--- src/rtl/seq_shift_divider.sv ---
// seq_shift_divider
//   Multi-cycle unsigned divider using the restoring shift/compare/subtract
//   algorithm, one quotient bit per clock. Valid/ready handshake on both the
//   operand side and the result side. All outputs are registered.
//
//   Optional build macro: SEQ_SHIFT_DIVIDER_POW2_FAST_EN
//     When defined, a divisor that is an exact power of two bypasses the
//     iterative path and the result is ready one cycle after acceptance.
//
//   Parameters
//     N            operand width in bits (2..32)
//
//   Ports
//     clk          clock, rising edge
//     rstN         asynchronous reset, active low
//     in_valid     dividend/divisor valid
//     in_ready     block can accept an operation (high only in IDLE)
//     dividend     unsigned dividend
//     divisor      unsigned divisor
//     out_valid    result valid (held until out_ready)
//     out_ready    consumer accepts result
//     quotient     unsigned quotient
//     remainder    unsigned remainder
//     div_by_zero  divisor of the current result was zero
module seq_shift_divider #(
   parameter int unsigned N = 8
) (
   input  logic         clk,
   input  logic         rstN,
   input  logic         in_valid,
   output logic         in_ready,
   input  logic [N-1:0] dividend,
   input  logic [N-1:0] divisor,
   output logic         out_valid,
   input  logic         out_ready,
   output logic [N-1:0] quotient,
   output logic [N-1:0] remainder,
   output logic         div_by_zero
);

   localparam int unsigned    CW       = (N > 1) ? $clog2(N) : 1;
   localparam logic [CW-1:0]  CNT_INIT = CW'(N - 1);
   localparam logic [CW-1:0]  CNT_ONE  = CW'(1);

   typedef enum logic [1:0] {
      IDLE = 2'd0,
      CALC = 2'd1,
      DONE = 2'd2
   } state_t;

   state_t         state_q,       state_d;
   logic [CW-1:0]  cnt_q,         cnt_d;
   logic [N-1:0]   rem_q,         rem_d;
   logic [N-1:0]   quo_q,         quo_d;
   logic [N-1:0]   dvsr_q,        dvsr_d;
   logic           in_ready_q,    in_ready_d;
   logic           out_valid_q,   out_valid_d;
   logic [N-1:0]   quotient_q,    quotient_d;
   logic [N-1:0]   remainder_q,   remainder_d;
   logic           dbz_q,         dbz_d;

   logic           accept;

   // One restoring-division step. The shifted partial remainder is N+1 bits
   // so the compare cannot overflow for any divisor up to 2^N-1; after the
   // conditional subtract it is always below the divisor, so N bits are
   // enough to hold it between steps.
   logic [N:0]     rem_shift;
   logic           fits;
   logic [N-1:0]   rem_step;
   logic [N-1:0]   quo_step;

   always_comb begin
      rem_shift = {rem_q, quo_q[N-1]};
      fits      = (rem_shift >= {1'b0, dvsr_q});
      rem_step  = N'(fits ? (rem_shift - {1'b0, dvsr_q}) : rem_shift);
      quo_step  = {quo_q[N-2:0], fits};
   end

`ifdef SEQ_SHIFT_DIVIDER_POW2_FAST_EN
   localparam logic [N-1:0] ONE_N = N'(1);

   logic           is_pow2;
   logic [CW-1:0]  pow2_shamt;
   logic [N-1:0]   pow2_mask;

   // Priority encoder: position of the (single) set bit of the divisor.
   always_comb begin
      pow2_shamt = '0;
      for (int unsigned i = 0; i < N; i++) begin
         if (divisor[i]) begin
            pow2_shamt = CW'(i);
         end
      end
   end

   always_comb begin
      pow2_mask = divisor - ONE_N;
      is_pow2   = (divisor != '0) && ((divisor & pow2_mask) == '0);
   end
`endif

   assign accept = in_valid && in_ready_q;

   always_comb begin
      state_d     = state_q;
      cnt_d       = cnt_q;
      rem_d       = rem_q;
      quo_d       = quo_q;
      dvsr_d      = dvsr_q;
      out_valid_d = out_valid_q;
      quotient_d  = quotient_q;
      remainder_d = remainder_q;
      dbz_d       = dbz_q;

      unique case (state_q)
         IDLE: begin
            if (accept) begin
               dvsr_d = divisor;
               dbz_d  = 1'b0;
               if (divisor == '0) begin
                  state_d     = DONE;
                  out_valid_d = 1'b1;
                  quotient_d  = '1;
                  remainder_d = dividend;
                  dbz_d       = 1'b1;
               end
`ifdef SEQ_SHIFT_DIVIDER_POW2_FAST_EN
               else if (is_pow2) begin
                  state_d     = DONE;
                  out_valid_d = 1'b1;
                  quotient_d  = dividend >> pow2_shamt;
                  remainder_d = dividend & pow2_mask;
               end
`endif
               else begin
                  state_d = CALC;
                  cnt_d   = CNT_INIT;
                  rem_d   = '0;
                  quo_d   = dividend;
               end
            end
         end

         CALC: begin
            rem_d = rem_step;
            quo_d = quo_step;
            cnt_d = cnt_q - CNT_ONE;
            // The last step's result goes straight into the output
            // registers so out_valid rises on the same edge.
            if (cnt_q == '0) begin
               state_d     = DONE;
               cnt_d       = '0;
               out_valid_d = 1'b1;
               quotient_d  = quo_step;
               remainder_d = rem_step;
            end
         end

         DONE: begin
            if (out_ready) begin
               state_d     = IDLE;
               out_valid_d = 1'b0;
            end
         end

         default: begin
            state_d     = IDLE;
            out_valid_d = 1'b0;
         end
      endcase

      in_ready_d = (state_d == IDLE);
   end

   always_ff @(posedge clk or negedge rstN) begin
      if (!rstN) begin
         state_q     <= IDLE;
         cnt_q       <= '0;
         rem_q       <= '0;
         quo_q       <= '0;
         dvsr_q      <= '0;
         in_ready_q  <= 1'b0;
         out_valid_q <= 1'b0;
         quotient_q  <= '0;
         remainder_q <= '0;
         dbz_q       <= 1'b0;
      end else begin
         state_q     <= state_d;
         cnt_q       <= cnt_d;
         rem_q       <= rem_d;
         quo_q       <= quo_d;
         dvsr_q      <= dvsr_d;
         in_ready_q  <= in_ready_d;
         out_valid_q <= out_valid_d;
         quotient_q  <= quotient_d;
         remainder_q <= remainder_d;
         dbz_q       <= dbz_d;
      end
   end

   assign in_ready    = in_ready_q;
   assign out_valid   = out_valid_q;
   assign quotient    = quotient_q;
   assign remainder   = remainder_q;
   assign div_by_zero = dbz_q;

endmodule

--- config.mk ---
export PLATFORM = asap7
export DESIGN_NAME = seq_shift_divider
export DESIGN_NICKNAME = d
export VERILOG_FILES = /design/src/rtl/seq_shift_divider.sv
export SDC_FILE = /design/constraint.sdc
export NUM_CORES = 1
export LEC_CHECK = 0
export BUFFER_PORTS_ARGS = -buffer_cell BUFx2_ASAP7_75t_R
export CORE_MARGIN = 2
export CORE_UTILIZATION = 37
export CORNER = BC
export CTS_CLUSTER_DIAMETER = 15
export CTS_CLUSTER_SIZE = 24
export DETAILED_ROUTE_END_ITERATION = 16
export GPL_TIMING_DRIVEN = 0
export SLEW_MARGIN = 20
export SYNTH_ARGS = -nofsm -noshare
export SYNTH_HDL_FRONTEND = slang
export SYNTH_SLANG_ARGS = --single-unit
--- constraint.sdc ---
# times in ps, capacitances in fF
create_clock -name clk -period 245 [get_ports clk]
set_input_delay 24.5 -clock clk [delete_from_list [all_inputs] [get_ports clk]]
set_output_delay 24.5 -clock clk [all_outputs]
set_load 3 [all_outputs]
==> results of run 1 <==
-- state kept, by name, summed over array words and instances, names as in the netlist --
| register | cells |
|---|---|
| quo_q | 8 |
| cnt_q | 3 |
| quotient | 8 |
| out_valid | 1 |
| dvsr_q | 8 |
| rem_q | 8 |
| state_q | 2 |
| div_by_zero | 1 |
| remainder | 8 |
| in_ready | 1 |
-- kinds of logic (layout without fill, tap and decap cells) --
| kind of cell | Yosys count | in the layout | synth area share (%) |
|---|---|---|---|
| and+or+nand+nor | 89 | 89 | 19.3 |
| AOI/OAI and AO/OA | 82 | 82 | 24.5 |
| DFF | 48 | 48 | 43.8 |
| other | 1 | 48 | 0.105 |
| buffers and inverters | 54 | 130 | 7.30 |
| xor gates and xnor gates | 10 | 10 | 3.86 |
| adders and majority gates | 3 | 3 | 1.12 |
-- worst max-delay path: cells and delay by family (launching register included) --
family,cells,cell delay [ps]
simple gates,3,72
xor+xnor,1,27
compound gates,3,58
buf+inv,1,15
flops,1,53
-- how the worst max path moves through the flow --
stage                          from           end  slack [ps]  depth (start not counted)
after floorplan           dvsr_q[0]  remainder[6]           3                          8
after global placement    dvsr_q[0]  remainder[6]         -13                          8
after detailed placement  dvsr_q[0]  remainder[6]         -13                          8
after CTS                 dvsr_q[2]  remainder[6]         0.2                          9
after global routing      dvsr_q[3]  remainder[6]          -4                          8
final                     dvsr_q[3]  remainder[6]           2                          8
-- per-stage QoR --
stage	utilization [%]	power, mW
after CTS	47.4	2.08
after floorplan	-	1.67
final	48.0	2.13
after global routing	48.0	2.22
after global placement	45.0	1.85
after detailed placement	45.0	1.86
-- layer usage --
metal  global-route usage (%)  vias up
M6                          0        0
M1                          -     1178
M5                      0.947        0
M7                          0        -
M2                       12.5     1710
M4                       1.61       14
M3                       9.96      115
-- power breakdown --
part           switching (mW)  internal [mW]  total (mW)
Sequential              0.135          0.493       0.628
Clock                   0.100         0.0611       0.161
Combinational           0.659          0.681        1.34
Total                   0.895           1.24        2.13
-- layout make-up --
cell class              instances  share of cell area [%]
tie cells                      48                    4.05
well taps                      76                    4.27
clock inverters                 2                   0.309
inverters                      41                    3.57
repair buffers                 68                    10.1
flip-flops and latches         48                    35.1
multi-input cells             184                    39.2
clock buffers                   6                    1.15
plain buffers                  13                    2.28
-- cells in the final DEF (no fill, tap or decap), types with 5 or more instances in the layout --
master | Yosys | routed
AND2x2 | 13 | 12
AND3x1 | 13 | 13
AND4x1 | 6 | 6
AO21x1 | 22 | 22
AOI21x1 | 10 | 10
AOI22x1 | 11 | 11
BUFx2 | 9 | 64
BUFx3 | 1 | 19
DFFASRHQNx1 | 48 | 48
INVx1 | 39 | 39
NAND2x1 | 26 | 26
NOR2x1 | 11 | 11
OA211x2 | 14 | 14
OA21x2 | 5 | 5
OR2x2 | 5 | 5
OR3x1 | 9 | 9
TIEHIx1 | 1 | 48
XNOR2x2 | 6 | 6
-- timing repair --
| item | CTS | global route |
|---|---|---|
| pin swaps | 1 | 8 |
| cloned | 0 | 1 |
| gates resized for setup | 0 | 1 |
| setup buffers | 12 | 6 |
| endpoints found under the setup margin | 12 | 5 |
| hold buffers | 11 | 0 |
| endpoints found under the hold margin | 11 | 0 |
==> impl_results.md, run 1 <==
* CP max stage cell: DFFASRHQNx1
* Setup Skew at 5.78 ps
* Inst Count DP at between 400 and 500
* CP Max Fanout at 5
* Seq. cell area at ~18 sq um
* Syn Std Cell Area at slightly above 40 sq um
* Area share of the largest cell type after synthesis at 43.8%
* Element type at the critical path end: flop
* Cell Pwr Density at slightly above 40000 mW/mm^2
* Crit Reg-Reg Endpoint: remainder[6]
* Global-route congestion overflow total at 0
* Worst rel slew slack at approximately half
* First-pass iteration count of the detailed router at 3
* Most common cell in the netlist: DFFASRHQNx1
* Cells along the critical path: XNOR2x2, AND2x4, AND4x1, AOI221x1, OA21x2, BUFx6f, OR4x1, AOI22x1
* WL M3 at roughly 430 microns
* R2R Setup Slk at ~1.8 ps
* Cell types with the largest area share after synthesis: DFFASRHQNx1 44%, NAND2x1 5.5%, AO21x1 4.6%
* Synthesis-stage register bit count at 48
* Avg Synthesized Cell Area at about 0.14 sq um
* Kind of start point of the critical path: flop
* Buffers from clock root to sink, at most at 2
* Worst slack on hold paths at 3.30 ps
* Routed M2 length at 398 microns
* Effective utilization at floorplan at about two fifths
* DR WL/cell at around 1.9 microns
* Area after DPL at 48.6 sq um
* Leading register cell type out of synthesis: DFFASRHQNx1
* Number of warnings printed during yosys synthesis at 1
* Highest ir drop seen on vdd at between 10 and 15 mV
* Half-perimeter wire length after placement at between 600 and 700 microns
* Crit path arrival time at approximately 270 ps
* Placement-stage worst setup slack at -12.5 ps
* Worst reg-to-reg path cell count at 8
* Unrepaired setup endpoints after global routing: true
* Worst hold path class: in -> reg
* Remaining routing DRC violations at 0
* Non-filler cells in the finished layout at just under 500
* Cell types with the highest counts after synthesis: 48 x DFFASRHQNx1, 39 x INVx1, 26 x NAND2x1
* H-tree Lvls at 2
* TritonCTS sink count at 48
* Number of core rows at 38
* Full die area at around 210 sq um
* Final Cell Area at between 50 and 60 sq um
* Final-report max-slew violation count at 0
* Post-synthesis cell type with the largest combined area: DFFASRHQNx1
* TritonCTS buffer count at 5
* Data required time at the worst endpoint at around 270 ps
* Number of buffers added on ports at 38
* Distinct cell type count after synthesis at 35
* Number of placed I/O pins at 39
* DRT iter0 DRCs at 73
* Largest net degree at the start of global routing at just under 50
* Floorplan core area at around 110 sq um
* P_leak at ~27 nW
* Hold endpoint: dvsr_q[3]
* Clock transition at path regs at roughly 34 ps
* Layout overhead on the synthesized area at 24.8%
* Drt via density at about 6.2
* Clock latency on the worst-skew pair at about 44 ps
* Kind of critical path: reg -> reg
* Final wirelength at between 900 and 1000 microns
* # Max-Cap Violations at 0
* Async set-reset flop share out of synthesis at 100%
* Worst hold path cell count at 3
* Fin. Hold Viols at 0
* Share of synthesized area occupied by flip-flops and latches at a little over two fifths
* Vias after detailed routing at approximately 3000
* Area taken by multi-input logic gates at approximately 20 sq um
* M4 layer wire length in the routed design at roughly 65 microns
* Slew of the pin with the lowest slew margin at between 150 and 200 ps
* Fill cell count at a little under 600
* Delay of the slowest critical-path stage at approximately 53 ps
* Height of the die at about 15 microns
* Result of the run: finished clean
* Period Utilization, post-route at between 90 and 100%
* Top achievable clock speed at ~4.1 GHz
* Post-Synthesis Cells at ~290
* Clock period minus worst slack at 243 ps
* Post-layout nets at 430
* Share of cells above drive strength 1 at a little over a third
* Min setup slack post-route at ~1.8 ps
* Chip Width at 14.6 microns
* Final count of negative-setup-slack endpoints at 0
* Number of global-route vias before repair at between 2000 and 3000
* CTS Root Buffer Type: BUFx2
* Wire length of the first global-routing pass at about 1400 microns
* Antenna-violating nets left at 0
* RD Place Congestion at 0.552
* Highest routed metal layer: M5
* Clock tree from TritonCTS: built
* Crit Reg-Reg Startpoint: dvsr_q[3]
* Total negative slack for setup checks at 0 ps
* Global Route Usage Sum at between 5 and 6%
* Launch point of the worst hold path: divisor[3]
* Antenna Diode Count at 0
No activity file was read; power rests on OpenSTA's default activity.
==> run 2, diff against run 1 <==
--- a/config.mk
+++ b/config.mk
@@ -7,12 +7,13 @@
 export LEC_CHECK = 0
 export BUFFER_PORTS_ARGS = -buffer_cell BUFx2_ASAP7_75t_R
 export CORE_MARGIN = 2
-export CORE_UTILIZATION = 37
+export CORE_UTILIZATION = 50
 export CORNER = BC
 export CTS_CLUSTER_DIAMETER = 15
 export CTS_CLUSTER_SIZE = 24
 export DETAILED_ROUTE_END_ITERATION = 16
 export GPL_TIMING_DRIVEN = 0
+export PLACE_DENSITY = 0.74
 export SLEW_MARGIN = 20
 export SYNTH_ARGS = -nofsm -noshare
 export SYNTH_HDL_FRONTEND = slang
==> run 2 against run 1 <==
The flow now finishes with violations (negative setup slack). Utilization grew 15 points. Die area shrank 19%. Register-to-register slack lost 2 ps. Worst hold slack gained 0.41 ps. Critical path depth is the same. Critical path type unchanged. Sequential power is essentially flat. Worst setup slack lost 2.1 ps.
==> impl_results.md, run 2 (synthesized netlist as in run 1, its figures left out) <==
* Floorplan core area at 80.4 sq um
* Full die area at ~170 sq um
* CTS Root Buffer Type: BUFx2
* Buffers from clock root to sink, at most at 2
* Period Utilization, post-route at 100%
* Final-report max-slew violation count at 0
* DR WL/cell at 1.84 microns
* Final wirelength at just under 900 microns
* TritonCTS buffer count at 5
* Worst reg-to-reg path cell count at 8
* Worst hold path cell count at 3
* P_leak at roughly 26 nW
* R2R Setup Slk at -0.2 ps
* Design Power at a little over 2 mW
* Number of core rows at 33
* H-tree Lvls at 2
* Launch point of the worst hold path: divisor[4]
* Half-perimeter wire length after placement at around 630 microns
* Remaining routing DRC violations at 0
* Element type at the critical path end: flop
* Post-layout nets at 424
* Clock transition at path regs at between 30 and 40 ps
* # Max-Cap Violations at 0
* Largest net degree at the start of global routing at between 40 and 50
* DRT iter0 DRCs at 83
* Worst rel slew slack at about half
* Result of the run: finished with violations
* Cell family with the largest share of critical-path delay: compound AO/OA/AOI/OAI gates
* Vias after detailed routing at between 3000 and 4000
* Area taken by multi-input logic gates at approximately 20 sq um
* Number of placed I/O pins at 39
* Violated checks: negative setup slack
* Seq. cell area at 18.2 sq um
* Layout overhead on the synthesized area at 22.8%
* TritonCTS sink count at 48
* Cells along the critical path: BUFx3, XOR2x2, AOI221x1, AND4x1, AOI221x1, OAI21x1, AND3x1, OA31x2
* Effective utilization at floorplan at 51.7%
* Height of the die at roughly 13 microns
* Setup Skew at between 4 and 5 ps
* Clock tree from TritonCTS: built
* Kind of start point of the critical path: flop
* Top achievable clock speed at around 4 GHz
* Placement-stage worst setup slack at -13.1 ps
* Number of buffers added on ports at 38
* Kind of critical path: reg -> reg
* Worst slack on hold paths at between 3 and 4 ps
* Crit path arrival time at about 280 ps
* Antenna Diode Count at 0
* Highest ir drop seen on vdd at ~8 mV
* Crit Reg-Reg Startpoint: dvsr_q[2]
* Unrepaired setup endpoints after global routing: true
* Fill cell count at 447
* Commonest non-fill, non-tap cells in the layout: 63 x BUFx2, 48 x DFFASRHQNx1, 48 x TIEHIx1
* Non-filler cells in the finished layout at 470
* Delay of the slowest critical-path stage at between 50 and 60 ps
* Leading cell type in the layout, fill and taps excluded: BUFx2
* Final count of negative-setup-slack endpoints at 1
* Inst Count DP at 438
* Chip Width at 13.1 microns
* Fin. Hold Viols at 0
* Global Route Usage Sum at approximately 6.0%
* Area after DPL at approximately 48 sq um
* Share of cells above drive strength 1 at 34.9%
* Slew of the pin with the lowest slew margin at approximately 160 ps
* RD Place Congestion at 0.584
* Data required time at the worst endpoint at ~280 ps
* Hold endpoint: dvsr_q[4]
* Cell Pwr Density at about 40000 mW/mm^2
* Clock latency on the worst-skew pair at about 43 ps
* Min setup slack post-route at -0.231 ps
* Library cell appearing most often on the critical path: AOI221x1
* Final Cell Area at about 50 sq um
* Drt via density at about 6.4
* Clock period minus worst slack at 245 ps
* Total buffers and inverters traversed by the critical path at 1
* Global-route congestion overflow total at 0
* Antenna-violating nets left at 0
* Number of global-route vias before repair at between 2000 and 3000
* CP Max Fanout at 8
* First-pass iteration count of the detailed router at 3
* CP max stage cell: DFFASRHQNx1
* Wire length of the first global-routing pass at ~1400 microns
* Crit Reg-Reg Endpoint: remainder[3]
* Worst hold path class: in -> reg
==> run 2: cell count changes in the layout (fill, tap and decap cells not counted) <==
cell,before,now
BUFx3,19,15
AND2x2,12,13
AND2x4,1,0
BUFx12,1,0
BUFx2,64,63
BUFx6f,3,2
CKINVDCx5p33,0,1
INVx3,1,2
INVx4,2,1
==> run 2: layer usage <==
metal  vias up  global-route usage (%)  wire (microns)
M4          19                    2.00              81
M5           0                    1.31              21
M7           -                       0               0
M6           0                       0               0
M1        1166                       -               -
M3         163                    11.8             420
M2        1682                    13.9             342
==> run 2: worst max path at each step <==
| stage | startpoint | to | slack (ps) | depth (start not counted) |
|---|---|---|---|---|
| detailed placement | dvsr_q[0] | remainder[6] | -13 | 8 |
| global route | dvsr_q[2] | remainder[4] | -8 | 8 |
| floorplan | dvsr_q[0] | remainder[6] | 3 | 8 |
| finish | dvsr_q[2] | remainder[3] | -0.2 | 8 |
| CTS | dvsr_q[1] | remainder[6] | 0.7 | 8 |
| global placement | dvsr_q[0] | remainder[6] | -12 | 8 |
==> run 2: final cells by class <==
| type | count | share of cell area [%] |
|---|---|---|
| clock inverters | 3 | 0.915 |
| clock buffers | 5 | 0.715 |
| repair buffers | 63 | 9.41 |
| flip-flops and latches | 48 | 35.7 |
| plain buffers | 12 | 2.03 |
| tie cells | 48 | 4.12 |
| inverters | 41 | 3.63 |
| well taps | 66 | 3.77 |
| multi-input cells | 184 | 39.7 |
==> run 2: through the flow <==
stage	TNS (ps)	util, %
floorplan	0	-
global placement	-49.2	60.1
detailed placement	-53.9	60.1
CTS	0	63.3
global route	-33.1	63.5
finish	-0.231	63.5
==> run 2: what timing repair did <==
action / in CTS / in global routing
setup buffers: 12 / 3
hold endpoints to repair: 11 / 0
gates resized for setup: 0 / 0
hold buffers: 11 / 0
endpoints found under the setup margin: 13 / 6
pin swaps: 3 / 9
==> run 2: report_power, final <==
part	leakage (nW)	switching, mW	internal (mW)
Sequential	5.71	0.135	0.493
Clock	0.409	0.109	0.0377
Combinational	20.0	0.646	0.641
Total	26.1	0.890	1.17
==> run 2: worst register-to-register path: stages, from the launching register on <==
cell         delay (ps)
DFFASRHQNx1          52
BUFx3                17
XOR2x2               20
AOI221x1             11
AND4x1               24
AOI221x1             21
OAI21x1              37
AND3x1               28
OA31x2               23
==> run 3, diff against run 2 <==
--- a/config.mk
+++ b/config.mk
@@ -14,7 +14,8 @@
 export DETAILED_ROUTE_END_ITERATION = 16
 export GPL_TIMING_DRIVEN = 0
 export PLACE_DENSITY = 0.74
-export SLEW_MARGIN = 20
+export SKIP_LAST_GASP = 1
+export SLEW_MARGIN = 15
 export SYNTH_ARGS = -nofsm -noshare
 export SYNTH_HDL_FRONTEND = slang
 export SYNTH_SLANG_ARGS = --single-unit
==> run 3 against run 2 <==
The flow still finishes with violations (negative setup slack). Cell count did not move. Register-to-register slack barely moved. Fmax fell by 0.13%. Cell area did not move. Largest cell class unchanged. Highest routed layer unchanged.
==> impl_results.md, run 3 (synthesized netlist as in run 1, its figures left out) <==
* P_leak at between 20 and 30 nW
* H-tree Lvls at 2
* Total buffers and inverters traversed by the critical path at 1
* Kind of critical path: reg -> reg
* Clock latency on the worst-skew pair at approximately 43 ps
* Violated checks: negative setup slack
* Worst slack on hold paths at around 3.6 ps
* Commonest non-fill, non-tap cells in the layout: 63 x BUFx2, 48 x DFFASRHQNx1, 48 x TIEHIx1
* Global Route Usage Sum at under 10%
* Critical Path Stages at 8
* Global-route congestion overflow total at 0
* DR WL/cell at 1.85 microns
* Setup crit start: dvsr_q[2]
* Floorplan core area at around 80 sq um
* Final wirelength at 868 microns
* Effective utilization at floorplan at 51.7%
* Highest routed metal layer: M5
* Cells along the critical path: BUFx3, XOR2x2, AOI221x1, AND4x1, AOI221x1, OAI21x1, AND3x1, OA31x2
* Clock tree from TritonCTS: built
* Antenna-violating nets left at 0
* CP max stage cell: DFFASRHQNx1
* DRT iter0 DRCs at between 90 and 100
* Highest ir drop seen on vdd at approximately 8.1 mV
* Cell Pwr Density at 40400 mW/mm^2
* Final count of negative-setup-slack endpoints at 2
* Buffers from clock root to sink, at most at 2
* Sequential power share at a little under a third
* Design Power at 2.06 mW
* Unrepaired setup endpoints after global routing: true
* Data required time at the worst endpoint at ~280 ps
* Vias after detailed routing at ~3000
* Remaining routing DRC violations at 0
* Clock transition at path regs at ~35 ps
* WL M3 at about 420 microns
* Element type at the critical path end: flop
* Number of global-route vias before repair at between 2000 and 3000
* Drt via density at roughly 6.5
* M4 layer wire length in the routed design at 82 microns
* Worst hold path class: in -> reg
* Routed M2 length at about 350 microns
* CP Max Fanout at 8
* Largest net degree at the start of global routing at 49
* Placement-stage worst setup slack at -13.1 ps
* RD Place Congestion at 0.584
* CTS Root Buffer Type: BUFx2
* Layout overhead on the synthesized area at 22.8%
* First-pass iteration count of the detailed router at 3
* Worst rel slew slack at approximately 50%
* Inst Count DP at 438
* Number of placed I/O pins at 39
* Clock period minus worst slack at 246 ps
* R2R Setup Slk at -0.5 ps
* Share of cells above drive strength 1 at 34.9%
* Top achievable clock speed at approximately 4.1 GHz
* Switching fraction of total power at between 40% and 50%
* Full die area at 172 sq um
* Number of buffers added on ports at 38
* Crit Reg-Reg Endpoint: remainder[3]
* Crit Reg-Reg Startpoint: dvsr_q[2]
* Library cell appearing most often on the critical path: AOI221x1
* TritonCTS sink count at between 40 and 50
* Non-filler cells in the finished layout at 470
* Antenna Diode Count at 0
* Cell family with the largest share of critical-path delay: compound AO/OA/AOI/OAI gates
* Combinational Power Share at between 60% and 70%
* Final-report max-slew violation count at 0
* # Max-Cap Violations at 0
* Min setup slack post-route at -0.549 ps
* Post-layout nets at 424
* Number of core rows at 33
* Chip Width at between 10 and 15 microns
* Worst hold path cell count at 3
* Period Utilization, post-route at 100%
* Crit path arrival time at 276 ps
* Delay of the slowest critical-path stage at a little over 50 ps
* Half-perimeter wire length after placement at ~630 microns
* Clock power frac at under 10%
* TritonCTS buffer count at 5
* Slew of the pin with the lowest slew margin at 156 ps
* Leading cell type in the layout, fill and taps excluded: BUFx2
* Internal power at approximately 1.2 mW
* Height of the die at between 10 and 15 microns
* Kind of start point of the critical path: flop
* Capturing instance or port of the critical path: remainder[3]
* Setup Skew at 4.45 ps
* Fin. Hold Viols at 0
* Sw Pwr at 890 uW
* Worst reg-to-reg path cell count at 8
* Wire length of the first global-routing pass at around 1400 microns
* Result of the run: finished with violations
## run 3: cell counts in the layout (fill, tap and decap cells not counted)
No cell type changed its count.
## run 3: how the worst min path moves through the flow
| stage | slack, ps | endpoint | startpoint |
|---|---|---|---|
| finish | 4 | dvsr_q[4] | divisor[4] |
| floorplan | 8 | cnt_q[0] | rstN |
| global route | 1 | dvsr_q[0] | divisor[0] |
| detailed placement | 38 | out_valid | out_valid |
| CTS | 3 | dvsr_q[6] | divisor[6] |
| global placement | 38 | out_valid | out_valid |
## run 3: final cells by class
| cell class | instances | area [sq um] |
|---|---|---|
| buffer | 12 | 1.04 |
| inverter | 41 | 1.85 |
| timing repair buffer | 63 | 4.80 |
| multi-input combinational | 184 | 20.3 |
| clock inverter | 3 | 0.467 |
| sequential | 48 | 18.2 |
| tap | 66 | 1.92 |
| tie | 48 | 2.10 |
| fill | 447 | 29.3 |
| clock buffer | 5 | 0.365 |
## run 3: worst min-delay path: stages
cell	delay, ps
BUFx2	10
BUFx2	13
AO21x1	14
## run 3: power groups by stage
stage	Clock (mW)	Combinational, mW	Sequential [mW]
after global routing	0.156	1.34	0.638
after detailed placement	0	1.20	0.659
after CTS	0.147	1.28	0.629
after floorplan	0	1.04	0.637
final	0.146	1.29	0.629
after global placement	0	1.19	0.657
## run 3: timing repair
item	in CTS	in global routing
resized for setup	0	0
hold buffers	11	0
endpoints found under the setup margin	13	6
setup buffers	12	3
endpoints found under the hold margin	11	0
pin swaps	3	9
## run 3: per-stage QoR
stage	utilization (%)	instance area [sq um]	TNS, ps
finish	63.5	51.0	-0.752
global route	63.5	51.0	-33.1
CTS	63.3	50.9	0
detailed placement	60.1	48.3	-53.9
global placement	60.1	48.3	-49.2
floorplan	-	43.6	0
## run 3: routing by layer
layer  vias to the layer above  GRT usage [%]
M7                           -              0
M6                           0              0
M5                           0           1.31
M4                          19           2.00
M3                         164           11.8
M2                        1688           13.9
M1                        1166              -
